**config.mk**
```make
export PLATFORM = asap7
export DESIGN_NAME = bus_arbiter
export DESIGN_NICKNAME = d
export VERILOG_FILES = /design/src/rtl/bus_arbiter.sv
export SDC_FILE = /design/constraint.sdc
export NUM_CORES = 1
export LEC_CHECK = 0
export BUFFER_PORTS_ARGS = -buffer_cell BUFx2_ASAP7_75t_R
export CAP_MARGIN = 10
export CELL_PAD_IN_SITES_DETAIL_PLACEMENT = 0
export CELL_PAD_IN_SITES_GLOBAL_PLACEMENT = 1
export CORE_MARGIN = 2
export CORE_UTILIZATION = 50
export CORNER = BC
export CTS_CLUSTER_DIAMETER = 50
export DETAILED_ROUTE_END_ITERATION = 10
export PLACE_DENSITY_LB_ADDON = 0.08
export SLEW_MARGIN = 5
export SYNTH_ARGS = -nofsm -noshare
export SYNTH_HDL_FRONTEND = slang
export SYNTH_SLANG_ARGS = --single-unit
```
**constraint.sdc**
```tcl
# times in ps, capacitances in fF
create_clock -name clk -period 545 [get_ports clk]
set_input_delay 109 -clock clk [delete_from_list [all_inputs] [get_ports clk]]
set_output_delay 109 -clock clk [all_outputs]
set_load 10 [all_outputs]
```
**src/rtl/bus_arbiter.sv**
```systemverilog
// bus_arbiter
// Shares one serial bus among NUM_MASTERS masters. Grants round-robin,
// shifts in the owner's serial slave select (MSB first), drives a one-hot
// slave enable while connected, and releases on the owner's trans_done,
// on an optional CONNECT timeout, or when the owner drops its request
// before the connection is made.
//
// Ports
//   clk               system clock, rising edge
//   reset             synchronous, active-high
//   approval_request  per-master level request
//   tx_slave_select   per-master serial slave select, MSB first
//   trans_done        per-master end-of-transaction pulse
//   approval_grant    one-hot registered grant
//   arbitor_busy      arbiter not idle
//   bus_busy          bus connected
//   bus_owner         index of granted master
//   slave_sel         captured slave select
//   slave_en          one-hot decode of slave_sel while connected
//   timeout_err       one-cycle pulse on forced release
//
// state     | meaning
// ----------+------------------------------------------------------------
// S_IDLE    | bus free, arbitrate among requesters
// S_GRANT   | grant visible to the owner for one cycle, clear shifter
// S_ADDR    | shift in SLAVE_LEN select bits from the owner
// S_CONNECT | slave enabled, wait for trans_done or timeout
// S_RELEASE | drop grant, remember last owner for round-robin
module bus_arbiter #(
    parameter int NUM_MASTERS = 2,
    parameter int SLAVE_LEN   = 2,
    parameter int TIMEOUT     = 1024
) (
    input  logic                           clk,
    input  logic                           reset,
    input  logic [NUM_MASTERS-1:0]         approval_request,
    input  logic [NUM_MASTERS-1:0]         tx_slave_select,
    input  logic [NUM_MASTERS-1:0]         trans_done,
    output logic [NUM_MASTERS-1:0]         approval_grant,
    output logic                           arbitor_busy,
    output logic                           bus_busy,
    output logic [$clog2(NUM_MASTERS)-1:0] bus_owner,
    output logic [SLAVE_LEN-1:0]           slave_sel,
    output logic [(2**SLAVE_LEN)-1:0]      slave_en,
    output logic                           timeout_err
);

    localparam int OWN_W      = $clog2(NUM_MASTERS);
    localparam int NUM_SLAVES = 2**SLAVE_LEN;
    localparam int BIT_W      = $clog2(SLAVE_LEN + 1);
    localparam int TO_W       = (TIMEOUT > 0) ? $clog2(TIMEOUT + 1) : 1;

    localparam logic [BIT_W-1:0] LAST_BIT = BIT_W'(SLAVE_LEN - 1);
    localparam logic [TO_W-1:0]  TO_TERM  = (TIMEOUT > 0) ? TO_W'(TIMEOUT - 1) : '0;

    typedef enum logic [2:0] {
        S_IDLE,
        S_GRANT,
        S_ADDR,
        S_CONNECT,
        S_RELEASE
    } state_t;

    state_t state_q, state_d;

    logic [OWN_W-1:0]       last_owner_q, last_owner_d;
    logic [SLAVE_LEN-1:0]   shift_q, shift_d, shifted;
    logic [BIT_W-1:0]       bit_cnt_q, bit_cnt_d;
    logic [TO_W-1:0]        to_cnt_q, to_cnt_d;

    logic [NUM_MASTERS-1:0] grant_d;
    logic [OWN_W-1:0]       owner_d;
    logic [SLAVE_LEN-1:0]   sel_d;
    logic [NUM_SLAVES-1:0]  en_d;
    logic                   bbusy_d;
    logic                   arb_d;
    logic                   terr_d;

    logic [OWN_W-1:0]       rr_pick;
    logic                   req_own;
    logic                   tx_own;
    logic                   done_own;

    assign req_own  = approval_request[bus_owner];
    assign tx_own   = tx_slave_select[bus_owner];
    assign done_own = trans_done[bus_owner];

    // Low SLAVE_LEN bits of {shift, new bit}: shift left, MSB first.
    assign shifted  = SLAVE_LEN'({shift_q, tx_own});

    // Round-robin: first requester starting just after the last owner.
    always_comb begin : rr_search
        logic [OWN_W-1:0] cand;
        logic             found;
        rr_pick = '0;
        cand    = '0;
        found   = 1'b0;
        for (int i = 1; i <= NUM_MASTERS; i++) begin
            cand = OWN_W'((int'(last_owner_q) + i) % NUM_MASTERS);
            if (!found && approval_request[cand]) begin
                rr_pick = cand;
                found   = 1'b1;
            end
        end
    end

    always_comb begin
        state_d      = state_q;
        last_owner_d = last_owner_q;
        shift_d      = shift_q;
        bit_cnt_d    = bit_cnt_q;
        to_cnt_d     = to_cnt_q;
        grant_d      = approval_grant;
        owner_d      = bus_owner;
        sel_d        = slave_sel;
        en_d         = slave_en;
        bbusy_d      = bus_busy;
        terr_d       = 1'b0;

        case (state_q)
            S_IDLE: begin
                if (|approval_request) begin
                    owner_d          = rr_pick;
                    grant_d          = '0;
                    grant_d[rr_pick] = 1'b1;
                    state_d          = S_GRANT;
                end
            end

            S_GRANT: begin
                shift_d   = '0;
                bit_cnt_d = '0;
                state_d   = req_own ? S_ADDR : S_RELEASE;
            end

            S_ADDR: begin
                if (!req_own) begin
                    state_d = S_RELEASE;
                end else begin
                    shift_d   = shifted;
                    bit_cnt_d = bit_cnt_q + 1'b1;
                    if (bit_cnt_q == LAST_BIT) begin
                        sel_d         = shifted;
                        en_d          = '0;
                        en_d[shifted] = 1'b1;
                        bbusy_d       = 1'b1;
                        to_cnt_d      = '0;
                        state_d       = S_CONNECT;
                    end
                end
            end

            S_CONNECT: begin
                // trans_done wins over a simultaneous timeout.
                if (done_own) begin
                    en_d    = '0;
                    bbusy_d = 1'b0;
                    state_d = S_RELEASE;
                end else if (TIMEOUT != 0 && to_cnt_q == TO_TERM) begin
                    en_d    = '0;
                    bbusy_d = 1'b0;
                    terr_d  = 1'b1;
                    state_d = S_RELEASE;
                end else if (TIMEOUT != 0) begin
                    to_cnt_d = to_cnt_q + 1'b1;
                end
            end

            S_RELEASE: begin
                grant_d      = '0;
                en_d         = '0;
                bbusy_d      = 1'b0;
                last_owner_d = bus_owner;
                state_d      = S_IDLE;
            end

            default: begin
                state_d = S_IDLE;
            end
        endcase
    end

    assign arb_d = (state_d != S_IDLE);

    always_ff @(posedge clk) begin
        if (reset) begin
            state_q        <= S_IDLE;
            last_owner_q   <= OWN_W'(NUM_MASTERS - 1);
            shift_q        <= '0;
            bit_cnt_q      <= '0;
            to_cnt_q       <= '0;
            approval_grant <= '0;
            arbitor_busy   <= 1'b0;
            bus_busy       <= 1'b0;
            bus_owner      <= '0;
            slave_sel      <= '0;
            slave_en       <= '0;
            timeout_err    <= 1'b0;
        end else begin
            state_q        <= state_d;
            last_owner_q   <= last_owner_d;
            shift_q        <= shift_d;
            bit_cnt_q      <= bit_cnt_d;
            to_cnt_q       <= to_cnt_d;
            approval_grant <= grant_d;
            arbitor_busy   <= arb_d;
            bus_busy       <= bbusy_d;
            bus_owner      <= owner_d;
            slave_sel      <= sel_d;
            slave_en       <= en_d;
            timeout_err    <= terr_d;
        end
    end

endmodule

```
==> impl_metrics.yaml, run 1 <==
status:
  status: "completed"
drt:
  wl_per_cell_um: 1.71
  ant_nets: 0
  drtPass1Iterations: 2
  drt_wl_total_um: 437
  drt-vias-per-instance: 6.50
  drtIter0Drc: 35
  vias: 1664
  drc: 0
cts:
  cts_max_path_buffers: 2
  cts_tree: "built"
  postCtsSetupRepairBufs: 0
  post_cts_resized: 0
  cts.sinks: 30
  hold_buffers: 0
  cts.clk_slew.worst_paths_ps: 23
  clk_latency_ps: 38
  numCtsBuffers: 5
  cts_root_buf: "BUFx2"
  htreeDepth: 2
cells_and_area:
  nNetsFinal: 213
  utilization_pct: 57.9
  antenna_cells: 0
  drive_above_1_share_pct: 36.4
  instances_no_fill: 256
  synthToLayoutAreaGrowth_pct: 10.2
yosys:
  yosysWarnings: 1
  synthDistinctLibCells: 37
  synth_top_area_share_pct: 35.7
  synth.cell_area_um2: 24.5
  ys.flop_type: "DFFHQNx1"
  syn_avg_cell_area_um2: 0.130
  ys_ff_latch: 30
  yosys-top-cells-area: "DFFHQNx1 (36%), AO21x1 (5.0%), INVx1 (4.3%)"
  yosysSeqAreaShare_pct: 35.7
  synthArstFlopShare_pct: 0
  synth_nets: 196
  synth_top_cell_by_area: "DFFHQNx1"
  synth_cells: 188
sta:
  setup_viol: 0
  tightest_slew_ps: 81.6
  hold_viol_final: 0
  drv_slew: 0
  fmax_ghz: 4.09
  clock-skew-final_ps: 3.38
  period_share_pct: 44.9
  rsz0062_at_grt: "no"
  tns_ps: 0
  relSlewSlack_pct: 74.5
  fin_crit_ps: 245
global_routing:
  grt_pass1_wl_um: 719
  grt_pass1_vias: 1567
  grt.total_usage_pct: 4.54
  overflow: 0
  grt_start_max_net_pins: 19
worst_hold_path:
  whs_path_depth: 1
  min_path_type: "reg2reg"
run:
  max_cap_violations: 0
setup_path:
  cp.arrival_ps: 136
  crit_required_ps: 436
  cp-end-kind: "output pin"
  r2r_cells: 5
  startpoint_type: "flip-flop"
  cp_max_fo: 6
  critical_path_class: "reg2out"
  ff2ff_setup_slack_ps: 336
floorplanning:
  initial_utilization_pct: 52.6
  coreArea_um2: 46.7
  placementRows: 25
  die_x_um: 11.0
  io_pins: 20
  die_area_um2: 121
  die_height_um: 11.0
placed_design:
  io_buffers: 19
  place_inst: 248
  place_congestion: 0.529
  dpl.hpwl_um: 330
power:
  p_leak_nw: 16.5
  ir_worst_vdd_v: 0.00209
  powerDensity_mw_per_mm2: 7180
  finalPower_uw: 194
Yosys cell counts (2+ instances only):
cell type   n
AND2x2      8
AND3x1      6
AND4x1      4
AO21x1     14
AO22x1      3
AO32x1      3
AOI211x1    4
AOI21x1     6
AOI221x1    3
BUFx2       3
BUFx6f      4
DFFHQNx1   30
INVx1      24
INVx4       3
NAND2x1    11
NOR2x1     11
NOR3x1      3
OA211x2     9
OA21x2      8
OA31x2      2
OR2x2       4
OR3x1       7
OR3x2       4
per-stage QoR:
step                instance area [um^2]  setup WS [ps]  hold slack [ps]
floorplan                           24.5            314             38.2
global placement                    26.2            287             40.9
detailed placement                  26.2            284             40.9
CTS                                 27.0            300             41.5
global route                        27.0            296             42.2
finish                              27.0            300             41.5
path summary, 6_finish.rpt:
kind | start | end
worst min-delay path | to_cnt_q[10] | to_cnt_q[10]
worst max-delay path | bus_owner | bus_owner
worst min register to register | to_cnt_q[10] | to_cnt_q[10]
worst max register to register | to_cnt_q[0] | to_cnt_q[8]
worst max-delay path: stages (launching register included):
cell and delay, ps:
DFFHQNx1 54, INVx4 15, BUFx2 28
cell usage in the layout (no fill, tap or decap), drive strengths merged, types with 2 or more instances in the layout:
master / n
DFFHQN: 30
BUF: 27
INV: 27
AO21: 14
NOR2: 12
OR3: 12
NAND2: 11
OA211: 9
AND2: 8
OA21: 8
AND3: 7
AOI21: 6
OR2: 5
AND4: 5
AOI211: 4
AO32: 3
NOR3: 3
AO22: 3
AOI221: 3
OA31: 2
OR4: 2
metal layers:
metal	global-route usage [%]	vias to the layer above	routed length [um]
M3	8.54	72	202
M6	0	0	0
M7	0	-	0
M4	1.51	21	28
M2	10.1	887	187
M1	-	684	-
M5	1.96	0	18
cell families after synthesis:
| logic type | synth area share (%) |
|---|---|
| DFF | 35.7 |
| and+or+nand+nor | 25.4 |
| AOI/OAI and AO/OA | 27.6 |
| xor gates and xnor gates | 1.31 |
| buffers and inverters | 9.93 |
where the power goes:
part           total (mW)  leakage [nW]  switching, mW  internal, mW
logic              0.0406          11.0         0.0244        0.0162
registers          0.0923          4.88        0.00419        0.0881
clock network      0.0612         0.576         0.0299        0.0313
total               0.194          16.5         0.0585         0.136
sequential cells by signal, indices dropped and copies added, names as in the netlist:
register / cells
approval_grant: 2
arbitor_busy: 1
bit_cnt_q: 2
bus_busy: 1
bus_owner: 1
last_owner_q: 1
shift_q: 1
slave_en: 4
slave_sel: 2
state_q: 3
timeout_err: 1
to_cnt_q: 11
cell type report:
class | count | area [um^2]
Sequential cell | 30 | 8.75
Clock buffer | 8 | 0.787
Tap cell | 50 | 1.46
Inverter | 27 | 1.31
Multi-Input combinational cell | 122 | 13.3
Timing Repair Buffer | 19 | 1.39
Fill cell | 264 | 19.6
No activity file was read; power rests on OpenSTA's default activity.
==> run 2: changes to the inputs <==
--- a/config.mk
+++ b/config.mk
@@ -5,12 +5,13 @@
 export SDC_FILE = /design/constraint.sdc
 export NUM_CORES = 1
 export LEC_CHECK = 0
+export ABC_AREA = 1
 export BUFFER_PORTS_ARGS = -buffer_cell BUFx2_ASAP7_75t_R
 export CAP_MARGIN = 10
 export CELL_PAD_IN_SITES_DETAIL_PLACEMENT = 0
 export CELL_PAD_IN_SITES_GLOBAL_PLACEMENT = 1
 export CORE_MARGIN = 2
-export CORE_UTILIZATION = 50
+export CORE_UTILIZATION = 46
 export CORNER = BC
 export CTS_CLUSTER_DIAMETER = 50
 export DETAILED_ROUTE_END_ITERATION = 10
==> constraint.sdc (replaced) <==
# times in ps, capacitances in fF
create_clock -name clk -period 230 [get_ports clk]
set_input_delay 46 -clock clk [delete_from_list [all_inputs] [get_ports clk]]
set_output_delay 46 -clock clk [all_outputs]
set_load 10 [all_outputs]
==> run 2 against run 1 <==
Net effect: highest routed layer unchanged; total power up 130%; global-route usage increased by 0.10 points; synthesized cell count rose by 15%.
==> impl_metrics.yaml, run 2 <==
cts:
  postCtsSetupRepairBufs: 0
  post_cts_resized: 0
  cts.clk_slew.worst_paths_ps: 21
  cts_tree: "built"
  hold_buffers: 0
  htreeDepth: 2
  cts_max_path_buffers: 2
  clk_latency_ps: 36
  numCtsBuffers: 5
  cts.sinks: 30
  cts_root_buf: "BUFx2"
global_routing:
  overflow: 0
  grt_start_max_net_pins: 19
  grt_pass1_vias: 1719
  grt_pass1_wl_um: 824
  grt.total_usage_pct: 4.64
yosys:
  synth.cell_area_um2: 26.4
  synth_top_cell_by_area: "DFFHQNx1"
  synthArstFlopShare_pct: 0
  synth_top_area_share_pct: 33.1
  synthDistinctLibCells: 26
  yosysSeqAreaShare_pct: 33.1
  yosysWarnings: 1
  ys.flop_type: "DFFHQNx1"
  syn_avg_cell_area_um2: 0.122
  yosys-top-cells-area: "DFFHQNx1 (33%), NAND2x1 (11%), AOI21x1 (11%)"
  ys_ff_latch: 30
  synth_common_cells: "INVx1 (37), NAND2x1 (34), DFFHQNx1 (30)"
  synth_cells: 217
  yosysMostFrequentCell: "INVx1"
  synth_nets: 225
cells_and_area:
  reg_top3: "to_cnt_q: 11 flops, slave_en: 4 flops, state_q: 3 flops"
  instances_no_fill: 293
  largest-register: "to_cnt_q"
  drive_above_1_share_pct: 25.1
  antenna_cells: 0
  n_fill_cell: 325
  synthToLayoutAreaGrowth_pct: 12.0
  nNetsFinal: 248
  final_cell_mix: "INVx1 (37), NAND2x1 (34), DFFHQNx1 (30), AOI21x1 (25), BUFx2 (24)"
  utilization_pct: 54.1
  final_area_um2: 29.6
  largest_reg_flops: 11
  layout_commonest_cell: "INVx1"
setup_path:
  r2r_cells: 8
  startpoint_type: "flip-flop"
  crit_path_frequent_cell: "NAND2x2"
  critical_path_class: "reg2reg"
  critPathMaxStageDelay_ps: 48
  path_cells: "BUFx3 -> INVx8 -> NAND2x2 -> AOI21x1 -> NAND2x2 -> OAI21x1 -> BUFx6f -> AOI211x1"
  ff2ff_setup_slack_ps: 23
  crit_required_ps: 254
  cp-end-kind: "flip-flop"
  cp.arrival_ps: 231
  cp_max_fo: 7
  r2r_start: "bus_owner"
  cpMaxStageDelayCell: "DFFHQNx1"
  rr_endpoint: "to_cnt_q[0]"
drt:
  drc: 0
  vias: 1741
  drtIter0Drc: 24
  drtPass1Iterations: 2
  drt_wl_total_um: 481
  drt-vias-per-instance: 5.94
  wl_per_cell_um: 1.64
  ant_nets: 0
placed_design:
  place_inst: 287
  placed_cell_area_um2: 29.1
  place_congestion: 0.565
  dpl.hpwl_um: 379
  pre_cts_ws_ps: 24.2
  io_buffers: 19
worst_hold_path:
  min_path_type: "reg2reg"
  hold_end: "bit_cnt_q[1]"
  min_from: "bit_cnt_q[1]"
  whs_path_depth: 1
sta:
  period_share_pct: 89.9
  setup_viol: 0
  clock-skew-final_ps: 2.41
  finalWorstSetupSlack_ps: 23.2
  tns_ps: 0
  hold_slack_ps: 35.9
  fin_crit_ps: 207
  rsz0062_at_grt: "no"
  tightest_slew_ps: 64.7
  relSlewSlack_pct: 79.8
  drv_slew: 0
  hold_viol_final: 0
  fmax_ghz: 4.83
floorplanning:
  die_x_um: 11.6
  io_pins: 20
  coreArea_um2: 54.7
  die_area_um2: 134
  initial_utilization_pct: 48.3
  placementRows: 27
  die_height_um: 11.6
power:
  ir_worst_vdd_v: 0.00329
  finalPower_uw: 438
  powerDensity_mw_per_mm2: 14800
  p_leak_nw: 17.3
status:
  status: "completed"
run:
  max_cap_violations: 0
## run 2: logic make-up after synthesis
| logic type | Yosys count | synth area share, % |
|---|---|---|
| AOI/OAI and AO/OA | 56 | 24.0 |
| xor gates and xnor gates | 2 | 1.21 |
| buffers and inverters | 46 | 9.59 |
| DFF | 30 | 33.1 |
| and+or+nand+nor | 83 | 32.1 |
## run 2: worst max path at each step
stage,from,endpoint,slack [ps],depth (start not counted)
3_5_place_dp,bus_owner,to_cnt_q[3],24,9
2_1_floorplan,to_cnt_q[4],to_cnt_q[9],45,7
6_report,bus_owner,to_cnt_q[0],23,8
4_1_cts,bus_owner,to_cnt_q[0],26,8
5_1_grt,to_cnt_q[4],to_cnt_q[2],17,7
3_3_place_gp,bus_owner,to_cnt_q[3],26,9
## run 2: per-layer routing
metal  GRT usage, %  routed length, um  up-vias
M3             8.97                223       67
M4             1.98                 40       10
M1                -                  -      724
M6                0                  0        0
M2             10.5                209      940
M5             1.06                  7        0
M7                0                  0        -
## run 2: worst max-delay path: cells and delay by family, from the launching register on
kind	cells	cell delay, ps
DFF	1	48
and+or+nand+nor	2	30
AOI/OAI and AO/OA	3	54
buffers and inverters	3	57
## run 2: power by group
part / leakage (nW) / switching [mW] / internal (mW) / total, mW
combinational: 12.1 / 0.0782 / 0.0363 / 0.115
sequential: 4.88 / 0.00741 / 0.210 / 0.217
clock: 0.304 / 0.0665 / 0.0399 / 0.106
## run 2: layout make-up
| type | instances | area [um^2] | area share, % |
|---|---|---|---|
| Sequential cell | 30 | 8.75 | 29.5 |
| Inverter | 40 | 1.94 | 6.55 |
| Clock buffer | 6 | 0.481 | 1.62 |
| Tap cell | 54 | 1.57 | 5.32 |
| Multi-Input combinational cell | 141 | 15.2 | 51.2 |
| Timing Repair Buffer | 22 | 1.71 | 5.76 |
==> run 3: changes to the inputs <==
--- a/config.mk
+++ b/config.mk
@@ -16,6 +16,7 @@
 export CTS_CLUSTER_DIAMETER = 50
 export DETAILED_ROUTE_END_ITERATION = 10
 export PLACE_DENSITY_LB_ADDON = 0.08
+export REMOVE_ABC_BUFFERS = 1
 export SLEW_MARGIN = 5
 export SYNTH_ARGS = -nofsm -noshare
 export SYNTH_HDL_FRONTEND = slang
==> run 3 against run 2 <==
Net effect: critical path depth down 1; utilization up 0.45 points; cell area up 0.84%; sequential share of layout area down 0.25 points; cell count up 0.68%; global-route usage down 0.38 points; sequential power about the same; first-iteration DRC count up 21%; non-clock buffer count unchanged; count of clock-buffer cells in the layout up 2; wire length down 5.6%; register-to-register slack worse by 7 ps; critical endpoint is now to_cnt_q[9].
==> impl_metrics.yaml, run 3 (synthesis gave the netlist of run 2 again) <==
sta:
  fin_crit_ps: 214
  drv_slew: 0
  clock-skew-final_ps: 3.69
  rsz0062_at_grt: "no"
  period_share_pct: 93.0
  tightest_slew_ps: 73.5
  relSlewSlack_pct: 77.0
  tns_ps: 0
  setup_viol: 0
  hold_viol_final: 0
  fmax_ghz: 4.68
setup_path:
  cp.arrival_ps: 244
  critPathMaxStageDelay_ps: 67
  cp-end-kind: "flip-flop"
  startpoint_type: "flip-flop"
  ff2ff_setup_slack_ps: 16
  cpMaxStageDelayCell: "DFFHQNx1"
  r2r_start: "bus_owner"
  crit_required_ps: 261
  cp_top_family: "flip-flops"
  crit_path_frequent_cell: "NAND2x2"
  critical_path.startpoint: "bus_owner"
  cp_max_fo: 12
  worst-path-stages: 7
  r2r_cells: 7
  critPathCapture: "to_cnt_q[9]"
  crit_buf_inv: 1
  rr_endpoint: "to_cnt_q[9]"
  critical_path_class: "reg2reg"
  path_cells: "NAND2x2 -> AOI21x1 -> NAND2x2 -> OAI21x1 -> BUFx3 -> AO21x1 -> NOR2x2"
worst_hold_path:
  min_from: "bit_cnt_q[1]"
  min_path_type: "reg2reg"
floorplanning:
  die_x_um: 11.6
  coreArea_um2: 54.7
  initial_utilization_pct: 48.3
  die_height_um: 11.6
  placementRows: 27
  die_area_um2: 134
  io_pins: 20
drt:
  drtPass1Iterations: 2
  m4_wirelength_um: 21
  drc: 0
  ant_nets: 0
  drt-m2-wl_um: 177
  wl_per_cell_um: 1.54
  drt_wl_total_um: 454
  drtIter0Drc: 29
  drt-vias-per-instance: 5.71
  vias: 1684
  route.m3.wl_um: 237
cells_and_area:
  layout_commonest_cell: "INVx1"
  largest_reg_flops: 11
  utilization_pct: 54.6
  nNetsFinal: 248
  antenna_cells: 0
  final_cell_mix: "INVx1 (37), NAND2x1 (34), DFFHQNx1 (30), AOI21x1 (25), BUFx2 (25)"
  n_fill_cell: 295
  largest-register: "to_cnt_q"
  drive_above_1_share_pct: 25.7
  reg_top3: "to_cnt_q: 11 flops, slave_en: 4 flops, state_q: 3 flops"
  final_area_um2: 29.9
  synthToLayoutAreaGrowth_pct: 12.9
cts:
  numCtsBuffers: 5
  cts_max_path_buffers: 2
  cts_tree: "built"
  hold_buffers: 0
  postCtsSetupRepairBufs: 0
  post_cts_resized: 0
  cts.clk_slew.worst_paths_ps: 22
  cts_root_buf: "BUFx2"
  htreeDepth: 2
  clk_latency_ps: 38
  cts.sinks: 30
power:
  powerDensity_mw_per_mm2: 16000
  finalPower_uw: 476
  p_leak_nw: 17.5
  ir_worst_vdd_v: 0.00302
global_routing:
  grt.total_usage_pct: 4.26
  grt_pass1_vias: 1636
  grt_start_max_net_pins: 19
  grt_pass1_wl_um: 751
  overflow: 0
placed_design:
  placed_cell_area_um2: 29.1
  dpl.hpwl_um: 360
  place_congestion: 0.551
  io_buffers: 19
run:
  max_cap_violations: 0
status:
  status: "completed"
==> run 3: cell count changes in the layout (fill, tap and decap cells not counted), sizes merged <==
cell and delta:
BUF +2
==> run 3: through the flow <==
step	instances	hold WS [ps]	setup slack, ps
floorplan	211	34.7	7.39
global placement	287	35.6	17.2
global route	295	38.2	10.0
finish	295	35.9	16.2
CTS	295	36.1	17.3
detailed placement	287	35.7	14.9
==> run 3: layout make-up <==
| class | instances | area (um^2) | area share (%) |
|---|---|---|---|
| Multi-Input combinational cell | 141 | 15.2 | 50.8 |
| Timing Repair Buffer | 22 | 1.65 | 5.52 |
| Sequential cell | 30 | 8.75 | 29.3 |
| Tap cell | 54 | 1.57 | 5.27 |
| Clock buffer | 8 | 0.787 | 2.64 |
| Inverter | 40 | 1.94 | 6.49 |
==> run 3: per-layer routing <==
| metal | vias up | share of wire, % | GRT usage (%) |
|---|---|---|---|
| M4 | 20 | 4.6 | 1.42 |
| M6 | 0 | 0 | 0 |
| M2 | 888 | 39 | 8.72 |
| M7 | - | 0 | 0 |
| M5 | 0 | 4.0 | 1.36 |
| M3 | 50 | 52 | 9.06 |
| M1 | 726 | - | - |
==> run 3: report_power, final <==
group / switching (mW) / total [mW] / internal (mW)
Sequential: 0.0103 / 0.220 / 0.210
Combinational: 0.0749 / 0.112 / 0.0368
Clock: 0.0704 / 0.145 / 0.0743
Total: 0.156 / 0.476 / 0.321
==> run 3: worst min path at each step <==
stage	cells past startpoint	slack, ps	end
global route	1	38	bit_cnt_q[1]
CTS	1	36	bit_cnt_q[1]
floorplan	1	35	to_cnt_q[10]
global placement	1	36	bit_cnt_q[1]
detailed placement	1	36	bit_cnt_q[1]
finish	1	36	bit_cnt_q[1]
